## config.mk

```make
export PLATFORM = ihp-sg13g2
export DESIGN_NAME = mcs4_clock_gen
export DESIGN_NICKNAME = d
export VERILOG_FILES = /design/src/rtl/mcs4_clock_gen.sv
export SDC_FILE = /design/constraint.sdc
export NUM_CORES = 1
export LEC_CHECK = 0
export BUFFER_PORTS_ARGS = -buffer_cell sg13g2_buf_2
export CAP_MARGIN = 30
export CORE_MARGIN = 20
export CORE_UTILIZATION = 40
export DETAILED_ROUTE_END_ITERATION = 10
export GPL_ROUTABILITY_DRIVEN = 0
export PLACE_DENSITY_LB_ADDON = 0.25
export SLEW_MARGIN = 5
export SYNTH_ARGS = -nofsm -noshare
export SYNTH_HDL_FRONTEND = slang
export SYNTH_SLANG_ARGS = --single-unit
```

## constraint.sdc

```tcl
create_clock -name sysclk -period 1.4 [get_ports sysclk]
set_input_delay 0 -clock sysclk [delete_from_list [all_inputs] [get_ports sysclk]]
set_output_delay 0 -clock sysclk [all_outputs]
set_load 0.01 [all_outputs]
```

## src/rtl/mcs4_clock_gen.sv

```systemverilog
// mcs4_clock_gen
//   Two-phase non-overlapping clock (clk1/clk2) and power-on-clear generator for the
//   MCS-4 bus. It stands in for an i4201 on an FPGA and feeds every i4001/i4002/i4004.
//
//   One period is made of four phases, each timed by an 8-bit down-counter:
//     clk1 high (CLK1_HIGH), gap (GAP12), clk2 high (CLK2_HIGH), gap (GAP21).
//   poc_pad is held high from reset/poc_req through POC_PERIODS full periods. It falls
//   in the same cycle that clk1_pad rises.
//
//   Optional build macro: MCS4_SINGLE_STEP_EN enables single-step hold.
//     A CPU SYNC seen on the last clk2 cycle with run=0 and POC done parks the clocks
//     in the gap before clk1. A step pulse releases one instruction cycle, and run=1 resumes.
//     Without the macro, sync_pad/run/step are ignored and halted is tied low.
//
// Ports
//   sysclk     in   system clock, all flops on rising edge
//   reset      in   synchronous active-high reset
//   poc_req    in   synchronous request to restart power-on clear
//   sync_pad   in   CPU SYNC (single-step only)
//   run        in   1 = free-run, 0 = halt at instruction boundary (single-step only)
//   step       in   one-cycle pulse releasing one instruction cycle while halted
//   clk1_pad   out  phase-1 clock
//   clk2_pad   out  phase-2 clock
//   poc_pad    out  power-on clear
//   clk1_rise  out  strobe in first cycle of each clk1 high
//   clk2_fall  out  strobe in first cycle after clk2 drops
//   halted     out  clocks parked by single-step
module mcs4_clock_gen #(
    parameter int unsigned CLK1_HIGH   = 20,
    parameter int unsigned GAP12       = 14,
    parameter int unsigned CLK2_HIGH   = 20,
    parameter int unsigned GAP21       = 14,
    parameter int unsigned POC_PERIODS = 64
) (
    input  logic sysclk,
    input  logic reset,
    input  logic poc_req,
    input  logic sync_pad,
    input  logic run,
    input  logic step,
    output logic clk1_pad,
    output logic clk2_pad,
    output logic poc_pad,
    output logic clk1_rise,
    output logic clk2_fall,
    output logic halted
);

    localparam logic [7:0] C1Load  = 8'(CLK1_HIGH - 1);
    localparam logic [7:0] G12Load = 8'(GAP12 - 1);
    localparam logic [7:0] C2Load  = 8'(CLK2_HIGH - 1);
    localparam logic [7:0] G21Load = 8'(GAP21 - 1);
    localparam logic [7:0] PocLoad = 8'(POC_PERIODS);

    typedef enum logic [1:0] {
        StC1  = 2'd0,
        StG12 = 2'd1,
        StC2  = 2'd2,
        StG21 = 2'd3
    } phase_e;

    phase_e     state_q, state_d;
    logic [7:0] cnt_q, cnt_d;
    logic [7:0] poc_cnt_q, poc_cnt_d;
    logic       clk1_pad_q, clk1_pad_d;
    logic       clk2_pad_q, clk2_pad_d;
    logic       poc_pad_q, poc_pad_d;
    logic       clk1_rise_q, clk1_rise_d;
    logic       clk2_fall_q, clk2_fall_d;
    logic       halted_q, halted_d;
    logic       hold;

`ifdef MCS4_SINGLE_STEP_EN
    // park_q remembers the SYNC sample taken on the last clk2 cycle. It is only
    // acted on once the following gap has counted out.
    logic park_q, park_d;
    logic parked;

    always_comb begin
        park_d = park_q;
        if (state_q == StC2 && cnt_q == 8'd0) begin
            park_d = sync_pad;
        end
        parked   = (state_q == StG21) && (cnt_q == 8'd0) && park_q && !run && !poc_pad_q;
        // A step pulse lets the parked FSM advance straight into clk1.
        hold     = parked && !step;
        halted_d = hold;
    end

    always_ff @(posedge sysclk) begin
        if (reset) begin
            park_q <= 1'b0;
        end else begin
            park_q <= park_d;
        end
    end
`else
    logic unused_step_inputs;
    assign unused_step_inputs = ^{sync_pad, run, step};
    assign hold     = 1'b0;
    assign halted_d = 1'b0;
`endif

    // Phase sequencer: count down, then advance unless held.
    always_comb begin
        state_d = state_q;
        cnt_d   = cnt_q;
        if (cnt_q != 8'd0) begin
            cnt_d = cnt_q - 8'd1;
        end else if (!hold) begin
            case (state_q)
                StG21: begin
                    state_d = StC1;
                    cnt_d   = C1Load;
                end
                StC1: begin
                    state_d = StG12;
                    cnt_d   = G12Load;
                end
                StG12: begin
                    state_d = StC2;
                    cnt_d   = C2Load;
                end
                StC2: begin
                    state_d = StG21;
                    cnt_d   = G21Load;
                end
                default: begin
                    state_d = StG21;
                    cnt_d   = G21Load;
                end
            endcase
        end
    end

    // Power-on clear: a request reloads. Otherwise each clk1 rise counts one period.
    // Once the count is spent, the next rise drops poc_pad.
    always_comb begin
        poc_cnt_d = poc_cnt_q;
        poc_pad_d = poc_pad_q;
        if (poc_req) begin
            poc_cnt_d = PocLoad;
            poc_pad_d = 1'b1;
        end else if (state_q == StG21 && state_d == StC1) begin
            if (poc_cnt_q != 8'd0) begin
                poc_cnt_d = poc_cnt_q - 8'd1;
            end else begin
                poc_pad_d = 1'b0;
            end
        end
    end

    // Outputs are decoded from the next state so that they change on the same edge as the state.
    always_comb begin
        clk1_pad_d  = (state_d == StC1);
        clk2_pad_d  = (state_d == StC2);
        clk1_rise_d = (state_q == StG21) && (state_d == StC1);
        clk2_fall_d = (state_q == StC2) && (state_d == StG21);
    end

    always_ff @(posedge sysclk) begin
        if (reset) begin
            state_q     <= StG21;
            cnt_q       <= G21Load;
            poc_cnt_q   <= PocLoad;
            poc_pad_q   <= 1'b1;
            clk1_pad_q  <= 1'b0;
            clk2_pad_q  <= 1'b0;
            clk1_rise_q <= 1'b0;
            clk2_fall_q <= 1'b0;
            halted_q    <= 1'b0;
        end else begin
            state_q     <= state_d;
            cnt_q       <= cnt_d;
            poc_cnt_q   <= poc_cnt_d;
            poc_pad_q   <= poc_pad_d;
            clk1_pad_q  <= clk1_pad_d;
            clk2_pad_q  <= clk2_pad_d;
            clk1_rise_q <= clk1_rise_d;
            clk2_fall_q <= clk2_fall_d;
            halted_q    <= halted_d;
        end
    end

    assign clk1_pad  = clk1_pad_q;
    assign clk2_pad  = clk2_pad_q;
    assign poc_pad   = poc_pad_q;
    assign clk1_rise = clk1_rise_q;
    assign clk2_fall = clk2_fall_q;
    assign halted    = halted_q;

endmodule

```

==> results.toml, run 1 <==
[pwr]
p_per_area_nw_per_um2 = 506
power.leakage_uw = 0.165
max-vdd-ir-drop_v = 0.00217

[sta]
maxSlewViolCount = 0
final_hold_viol_count = 0
slew_headroom_pct = 87.2
timing.final.ws_setup_ns = 0.200
setup_viol = 0
rsz0062_at_grt = "false"
fin_setup_tns_ns = 0
fmax_mhz = 833
finalCritPeriodShare_pct = 85.7
finClkSkew_ns = 0.00230
min_period_ns = 1.20
whs_ns = 0.0360
drv_fanout = 0
worst_pin_slew_ns = 0.320

[cts]
post-cts-setup-buffers = 0
cts_sinks = 23
ctsHoldBuffers = 0
cts_tree = "done"
cts.path.max_buffers = 2
root_buffer = "buf_4"
cts_max_level = 2
cts-resized-gates = 0
path_clk_slew_ns = 0.04
clk-insertion-delay-late_ns = 0.19
cts_buffers = 5

[grt]
grt_pass1_vias = 873
antenna_found_initial = 0
overflow = 0
grt_max_degree = 9
grt_usage_pct = 3.59
grt_pass1_wl_um = 4770

[critical_path]
arrival_ns = 1.28
cp-end-kind = "register"
critPathRequiredTime_ns = 1.48
path_max_fanout = 7
crit_path_start_kind = "register"
path_class = "register to register"

[placed_design]
dp_slack_ns = 0.203
numPortBuffers = 7
hpwlAfterDp_um = 2250

[worst_hold_path]
min_path_type = "primary input to register"

[synth]
syn_avg_cell_area_um2 = 17.4
ys_ff_latch = 23
yosys_warnings = 1
yosysUniqueCellTypes = 26
syn_inst = 118
netlist_area_um2 = 2060
yosysSeqAreaShare_pct = 54.8

[cells_and_area]
diodes = 0
nets = 160
synthToLayoutAreaGrowth_pct = 14.3
layout_common_cells = "23 x dfrbpq_1, 23 x tiehi, 12 x a21oi_1"
drive_above_1_share_pct = 9.80

[floorplan]
num_rows = 18
io_pins = 12
die_y_um = 112
tap_cells = 0
initial_core_util_pct = 42.2
die_area_um2 = 12500
die_w_um = 112
core_um2 = 4870

[route]
wl_per_cell_um = 19.0
via_count = 859
drt_iter0_markers = 34
vias_per_cell = 5.61
ant_nets = 0
drc = 0
drt-pass1-iter-count = 4
wl_um = 2900

[status]
status = "finished clean"

[run]
max_cap_viol_count = 0
## synth_stat cells (all sizes together)
cell	count	area (µm²)
dfrbpq	23	1130
o21ai	6	54.4
nand3b	3	38.1
nor2	7	50.8
nand3	4	36.3
or4	5	72.6
nand4	3	32.7
buf	4	36.3
a21oi	12	109
xnor2	1	14.5
nor4	5	87.1
tielo	1	7.26
mux2	1	18.1
tiehi	1	7.26
nand2	10	72.6
inv	6	32.7
nand2b	6	54.4
nor2b	2	18.1
and2	1	9.07
or2	2	18.1
nor3	9	81.6
a21o	4	50.8
xor2	1	14.5
or3	1	12.7
## worst max-delay path, stage by stage (launching register included)
cell	delay [ns]
dfrbpq_1	0.24
or4_1	0.32
nor4_2	0.19
nand3b_1	0.18
mux2_1	0.16
## per-layer routing
layer / track usage (%) / wire length (µm) / share of wire, % / vias to the layer above
Metal5: 0 / 0 / 0 / -
Metal4: 0 / 48 / 1.7 / 0
Metal3: 5.09 / 1200 / 41 / 10
Metal2: 9.93 / 1650 / 57 / 366
Metal1: - / - / - / 483
## power breakdown
group | switching [µW] | total, µW | internal, µW
clock network | 137 | 271 | 134
logic | 22.2 | 34.6 | 12.4
registers | 8.54 | 883 | 875
total | 168 | 1190 | 1020
## sequential cells by signal, summed over array words and instances, names as in the netlist
name and flops:
clk1_rise 1, cnt_q 8, state_q 2, clk1_pad 1, clk2_pad 1, poc_cnt_q 8
poc_pad 1, clk2_fall 1
## worst paths after layout
kind	from	endpoint	slack [ns]	cells past startpoint
setup / recovery	cnt_q[0]	poc_cnt_q[3]	0.20	4
hold / removal	poc_req	poc_cnt_q[7]	0.04	4
setup reg to reg	cnt_q[0]	poc_cnt_q[3]	0.20	4
hold reg to reg	poc_cnt_q[7]	poc_cnt_q[7]	0.29	2
## stage by stage
| step | utilization [%] | std cells | total power (µW) | cell area, µm² |
|---|---|---|---|---|
| floorplan | - | 140 | 918 | 2220 |
| detailed placement | 46.7 | 147 | 927 | 2270 |
| finish | 48.3 | 153 | 1190 | 2350 |
| global route | 48.3 | 153 | 1230 | 2350 |
| global placement | 46.7 | 147 | 926 | 2270 |
| CTS | 48.3 | 153 | 1200 | 2350 |
## cell families (layout without fill, tap and decap cells)
family / after synthesis / count (layout) / synth area share (%)
xor+xnor: 2 / 2 / 1.41
other cells: 2 / 24 / 0.706
mux: 1 / 1 / 0.883
buf+inv: 10 / 23 / 3.35
simple gates: 58 / 58 / 28.4
compound gates: 22 / 22 / 10.4
flops: 23 / 23 / 54.8
## cell type report
cell class	count	area (µm²)
fill	290	2520
sequential	23	1130
multi-input combinational	83	846
tie	24	174
timing repair buffer	11	92.5
clock buffer	5	72.6
inverter	6	32.7
clock inverter	1	5.44
Note: power is estimated with default switching activity, not from simulation.
==> inputs of run 2 (changes only) <==
--- a/config.mk
+++ b/config.mk
@@ -11,6 +11,7 @@
 export CORE_UTILIZATION = 40
 export DETAILED_ROUTE_END_ITERATION = 10
 export GPL_ROUTABILITY_DRIVEN = 0
+export HOLD_SLACK_MARGIN = 0.08
 export PLACE_DENSITY_LB_ADDON = 0.25
 export SLEW_MARGIN = 5
 export SYNTH_ARGS = -nofsm -noshare
==> run 2 against run 1 <==
Wire length hardly changed. Count of clock-buffer cells in the layout unchanged. Largest cell class unchanged. Clock skew hardly changed. Clock power hardly changed. Via count increased by 0.47%. Critical path depth unchanged. Die area unchanged. First-iteration DRC count is 21% higher. Worst setup slack about the same. Critical path type unchanged.
==> results.toml, run 2 (same netlist as run 1, synthesis figures left out) <==
[status]
status = "finished clean"

[cts]
cts_tree = "done"
path_clk_slew_ns = 0.04
cts_sinks = 23
clk-insertion-delay-late_ns = 0.19
cts_buffers = 5
cts.path.max_buffers = 2
post-cts-setup-buffers = 0
root_buffer = "buf_4"
ctsHoldBuffers = 1
cts_max_level = 2
cts-resized-gates = 0

[sta]
finalCritPeriodShare_pct = 85.7
fmax_mhz = 833
fin_setup_tns_ns = 0
slew_headroom_pct = 87.2
min_period_ns = 1.20
drv_fanout = 0
final_hold_viol_count = 0
setup_viol = 0
rsz0062_at_grt = "false"
finClkSkew_ns = 0.00230
worst_pin_slew_ns = 0.320
maxSlewViolCount = 0

[grt]
grt_max_degree = 9
gr-usage-metal3_pct = 5.12
antenna_found_initial = 0
grt_pass1_vias = 879
grt_usage_pct = 3.60
busiest_layer = "Metal2"
metal2_usage_pct = 9.93
overflow = 0
grt_pass1_wl_um = 4800
grtUsagemetal4_pct = 0

[pwr]
p_per_area_nw_per_um2 = 503
combPwrFrac_pct = 3.0
switchingPower_uw = 168
p_clk_share_pct = 22.8
switching_share_pct = 14.1
max-vdd-ir-drop_v = 0.00217
p_seq_share_pct = 74.2
power.leakage_uw = 0.164
p_int_uw = 1020

[floorplan]
core_um2 = 4870
initial_core_util_pct = 42.2
tap_cells = 0
io_pins = 12
num_rows = 18
die_y_um = 112
die_area_um2 = 12500
die_w_um = 112

[route]
vias_per_cell = 5.60
drt-pass1-iter-count = 4
wl_um = 2900
drc = 0
wl_per_cell_um = 18.9
via_count = 863
ant_nets = 0
drt_iter0_markers = 41

[critical_path]
cp-end-kind = "register"
r2r_cells = 4
critPathMaxStageDelay_ns = 0.32
path_class = "register to register"
crit_family = "simple AND/OR/NAND/NOR gates"
crit_path_start_kind = "register"
arrival_ns = 1.28
r2r-start = "cnt_q[0]"
rrSetupSlack_ns = 0.20
critPathRequiredTime_ns = 1.48
critPathSlowestCell = "or4_1"
crit_start = "cnt_q[0]"
r2r_end = "poc_cnt_q[3]"
worst-path-buf-inv = 0
path_max_fanout = 7
setup.worst_path.end = "poc_cnt_q[3]"
cp.depth = 4
crit_path_cell_trace = "or4_1 > nor4_2 > nand3b_1 > mux2_1"

[worst_hold_path]
min_path_type = "primary input to register"
holdCritStartpoint = "reset"

[cells_and_area]
layout_common_cells = "23 x dfrbpq_1, 23 x tiehi, 12 x a21oi_1"
nets = 161
synthToLayoutAreaGrowth_pct = 15.1
drive_above_1_share_pct = 9.74
finish.utilization_pct = 48.6
design_area_um2 = 2370
reg_top3 = "cnt_q: 8 flops, poc_cnt_q: 8 flops, state_q: 2 flops"
final_cell_count_no_fill = 154
diodes = 0

[run]
max_cap_viol_count = 0

[placed_design]
dpl.cell_count = 147
hpwlAfterDp_um = 2250
numPortBuffers = 7
dpl-instance-area_um2 = 2270
[run 2: changes by cell type in the layout (fill, tap and decap cells not counted), sizes merged]
cell         delta
dlygate4sd3     +1
[run 2: how the worst min path moves through the flow]
stage              endpoint  slack (ns)  cells after the start
5_1_grt        poc_cnt_q[1]        0.13                      3
2_1_floorplan     clk2_fall        0.06                      1
6_report           clk2_pad        0.11                      3
3_5_place_dp       clk1_pad        0.23                      1
4_1_cts            clk2_pad        0.10                      3
3_3_place_gp       clk1_pad        0.23                      1
[run 2: tightest hold or removal path, cell delays in order]
cell	delay, ns
buf_2	0.06
buf_1	0.14
a21oi_1	0.06
[run 2: per-stage QoR]
stage                     setup slack (ns)  total power, µW  hold WS (ns)
final                                0.200             1190         0.106
after global routing                 0.105             1230         0.129
after CTS                            0.187             1200         0.101
after detailed placement             0.203              927         0.232
after global placement               0.239              926         0.232
after floorplan                      0.279              918        0.0601
[run 2: cell type report]
cell class              count  area, µm²
multi-input cells          83        846
clock inverters             1       5.44
flip-flops and latches     23       1130
tie cells                  24        174
clock buffers               5       72.6
fillers                   291       2500
inverters                   6       32.7
repair buffers             12        109
[run 2: power groups by stage]
| stage | Combinational [µW] | Clock [µW] | Sequential [µW] |
|---|---|---|---|
| 2_1_floorplan | 26.2 | 0 | 892 |
| 3_3_place_gp | 32.7 | 0 | 893 |
| 3_5_place_dp | 33.6 | 0 | 894 |
| 4_1_cts | 35.5 | 283 | 883 |
| 5_1_grt | 41.7 | 304 | 883 |
| 6_report | 36.3 | 271 | 883 |
[run 2: routing by layer]
metal | routed length [µm] | part of all wire [%]
Metal5 | 0 | 0
Metal4 | 48 | 1.7
Metal3 | 1210 | 42
Metal2 | 1650 | 57
==> inputs of run 3 (changes only) <==
--- a/config.mk
+++ b/config.mk
@@ -5,6 +5,7 @@
 export SDC_FILE = /design/constraint.sdc
 export NUM_CORES = 1
 export LEC_CHECK = 0
+export ABC_AREA = 1
 export BUFFER_PORTS_ARGS = -buffer_cell sg13g2_buf_2
 export CAP_MARGIN = 30
 export CORE_MARGIN = 20
==> run 3 against run 2 <==
Largest power group unchanged. Wire length decreased by 5.1%. Sequential share of layout area about the same. Cell area increased by 0.15%. Die area decreased by 2.7%. Critical path depth increased by 4. Register-to-register slack got worse by 0.11 ns. Area after synthesis decreased by 4.1%. Count of clock-buffer cells in the layout unchanged. Sequential cell count unchanged. Clock skew increased by 0.0011 ns. Highest routed layer unchanged. Sequential power about the same.
==> results.toml, run 3 <==
[cts]
path_clk_slew_ns = 0.04
cts_tree = "done"
root_buffer = "buf_4"
cts_buffers = 5
cts_sinks = 23
cts_max_level = 2
clk-insertion-delay-late_ns = 0.18
cts.path.max_buffers = 2

[cells_and_area]
drive_above_1_share_pct = 16.6
final_cell_count_no_fill = 163
reg_top3 = "cnt_q: 8 flops, poc_cnt_q: 8 flops, state_q: 2 flops"
seq_area_um2 = 1130
diodes = 0
design_area_um2 = 2370
fillers = 256
nets = 170
layout_common_cells = "23 x tiehi, 22 x dfrbpq_1, 16 x nand2_1"
layout_commonest_cell = "tiehi"
synthToLayoutAreaGrowth_pct = 20.3
multi_input_area_um2 = 709

[route]
drt-pass1-iter-count = 4
wl_um = 2760
wl_metal4_um = 19
wl_per_cell_um = 16.9
ant_nets = 0
metal3_length_um = 1280
via_count = 812
vias_per_cell = 4.98
drt_iter0_markers = 33
top_layer = "Metal4"
routedLengthmetal2_um = 1460
drc = 0

[synth]
synth_top_area_share_pct = 57.2
synth.mux.area_fraction_pct = 0
yosysMostFrequentCell = "dfrbpq_1"
yosysUniqueCellTypes = 21
netlist_area_um2 = 1970
yosys_warnings = 1
syn_inst = 116
synth_ff_type = "dfrbpq_1"
yosysSeqAreaShare_pct = 57.2
synth.cells.most_frequent = "23 x dfrbpq_1, 16 x nand2_1, 13 x inv_1, 12 x nor2_1, 11 x a21oi_1"
synthTopCellsByArea = "dfrbpq_1 57%, nand2_1 5.9%, a21oi_1 5.1%, nand3_1 4.6%, nor2_1 4.4%"
synth_compound_area_share_pct = 7.37
synth-xor-area-share_pct = 5.89
synth_comb_area_leader = "simple AND/OR/NAND/NOR gates"
ys_ff_latch = 23
syn_avg_cell_area_um2 = 17.0
yosys.area_share.simple_pct = 21.9
yosys.area.top_type = "dfrbpq_1"

[critical_path]
path_max_fanout = 6
critPathRequiredTime_ns = 1.46
path_class = "register to register"
cp-end-kind = "register"
arrival_ns = 1.37
crit_path_start_kind = "register"

[floorplan]
tap_cells = 0
die_y_um = 110
io_pins = 12
die_area_um2 = 12100
initial_core_util_pct = 44.1
die_w_um = 110
num_rows = 17
core_um2 = 4470

[pwr]
max-vdd-ir-drop_v = 0.00265
p_seq_share_pct = 74.4
switchingPower_uw = 158
switching_share_pct = 13.3
combPwrFrac_pct = 3.6
p_int_uw = 1030
p_clk_share_pct = 22.0
power.leakage_uw = 0.141
p_per_area_nw_per_um2 = 500

[sta]
finalCritPeriodShare_pct = 93.9
final_hold_viol_count = 0
whs_ns = 0.287
maxSlewViolCount = 0
drv_fanout = 0
fmax_mhz = 761
setup_viol = 0
fin_setup_tns_ns = 0
rsz0062_at_grt = "true"
finClkSkew_ns = 0.00342
slew_headroom_pct = 93.2
min_period_ns = 1.31
worst_pin_slew_ns = 0.169

[status]
status = "finished clean"

[grt]
overflow = 0
antenna_found_initial = 0
grt_max_degree = 8
grt_pass1_wl_um = 4480
grt_pass1_vias = 811
grt_usage_pct = 3.30

[placed_design]
numPortBuffers = 7
dpl-instance-area_um2 = 2180
dpl.cell_count = 148
hpwlAfterDp_um = 2080

[worst_hold_path]
min_path_type = "register to register"

[run]
max_cap_viol_count = 0
==> run 3: cell types whose count changed in the layout (fill, tap and decap cells not counted), moves of 5 or more <==
cell,previous run,this run
buf_1,4,9
inv_1,7,14
nand2_1,10,16
nand3_1,4,10
nor3_1,9,1
or4_1,5,0
==> run 3: what timing repair did <==
item / 4_1_cts / 5_1_grt
resized for setup: 0 / 9
setup buffers: 0 / 7
hold buffers: 2 / 0
hold endpoints to repair: 9 / 0
setup endpoints to repair: 0 / 10
==> run 3: power by group through the flow <==
stage	logic (µW)	clock network (µW)	registers (µW)
after floorplan	27.0	0	891
after global placement	33.7	0	892
after CTS	37.9	275	881
final	42.4	261	882
after detailed placement	34.1	0	892
after global routing	48.6	298	882
==> run 3: area by class of cell <==
type,instances,share of cell area (%)
tie cells,24,7.35
multi-input cells,74,29.9
clock buffers,5,3.06
flip-flops and latches,23,47.6
inverters,14,3.45
repair buffers,22,8.35
clock inverters,1,0.230
==> run 3: critical path: stages, from the launching register on <==
cell and delay (ns):
dfrbpq_2 0.20, nor2_2 0.07, nand3_1 0.14, nor3_2 0.14
nand3_1 0.15, nor3_2 0.15, buf_2 0.14, nand3_1 0.11
a21oi_2 0.09
==> run 3: cell families after synthesis <==
| family | Yosys count |
|---|---|
| buffers and inverters | 17 |
| other | 2 |
| xor gates and xnor gates | 8 |
| and+or+nand+nor | 50 |
| AOI/OAI and AO/OA | 16 |
| DFF | 23 |
==> run 3: layer usage <==
metal | track usage, % | vias up
Metal3 | 5.74 | 8
Metal4 | 0 | 0
Metal2 | 7.70 | 350
Metal5 | 0 | -
Metal1 | - | 454
==> run 3: final timing paths <==
path / slack, ns / depth (start not counted) / start / end
worst max-delay path: 0.09 / 8 / cnt_q[0] / poc_cnt_q[1]
worst max register to register: 0.09 / 8 / cnt_q[0] / poc_cnt_q[1]
worst min-delay path: 0.29 / 1 / cnt_q[7] / cnt_q[7]
worst min register to register: 0.29 / 1 / cnt_q[7] / cnt_q[7]
==> run 3: through the flow <==
| stage | utilization [%] | total power, µW | worst slack [ns] |
|---|---|---|---|
| finish | 53.0 | 1190 | 0.0861 |
| global route | 53.0 | 1230 | -0.0182 |
| CTS | 51.3 | 1190 | 0.0301 |
| detailed placement | 48.8 | 926 | 0.0430 |
| global placement | 48.8 | 926 | 0.121 |
| floorplan | - | 918 | 0.187 |
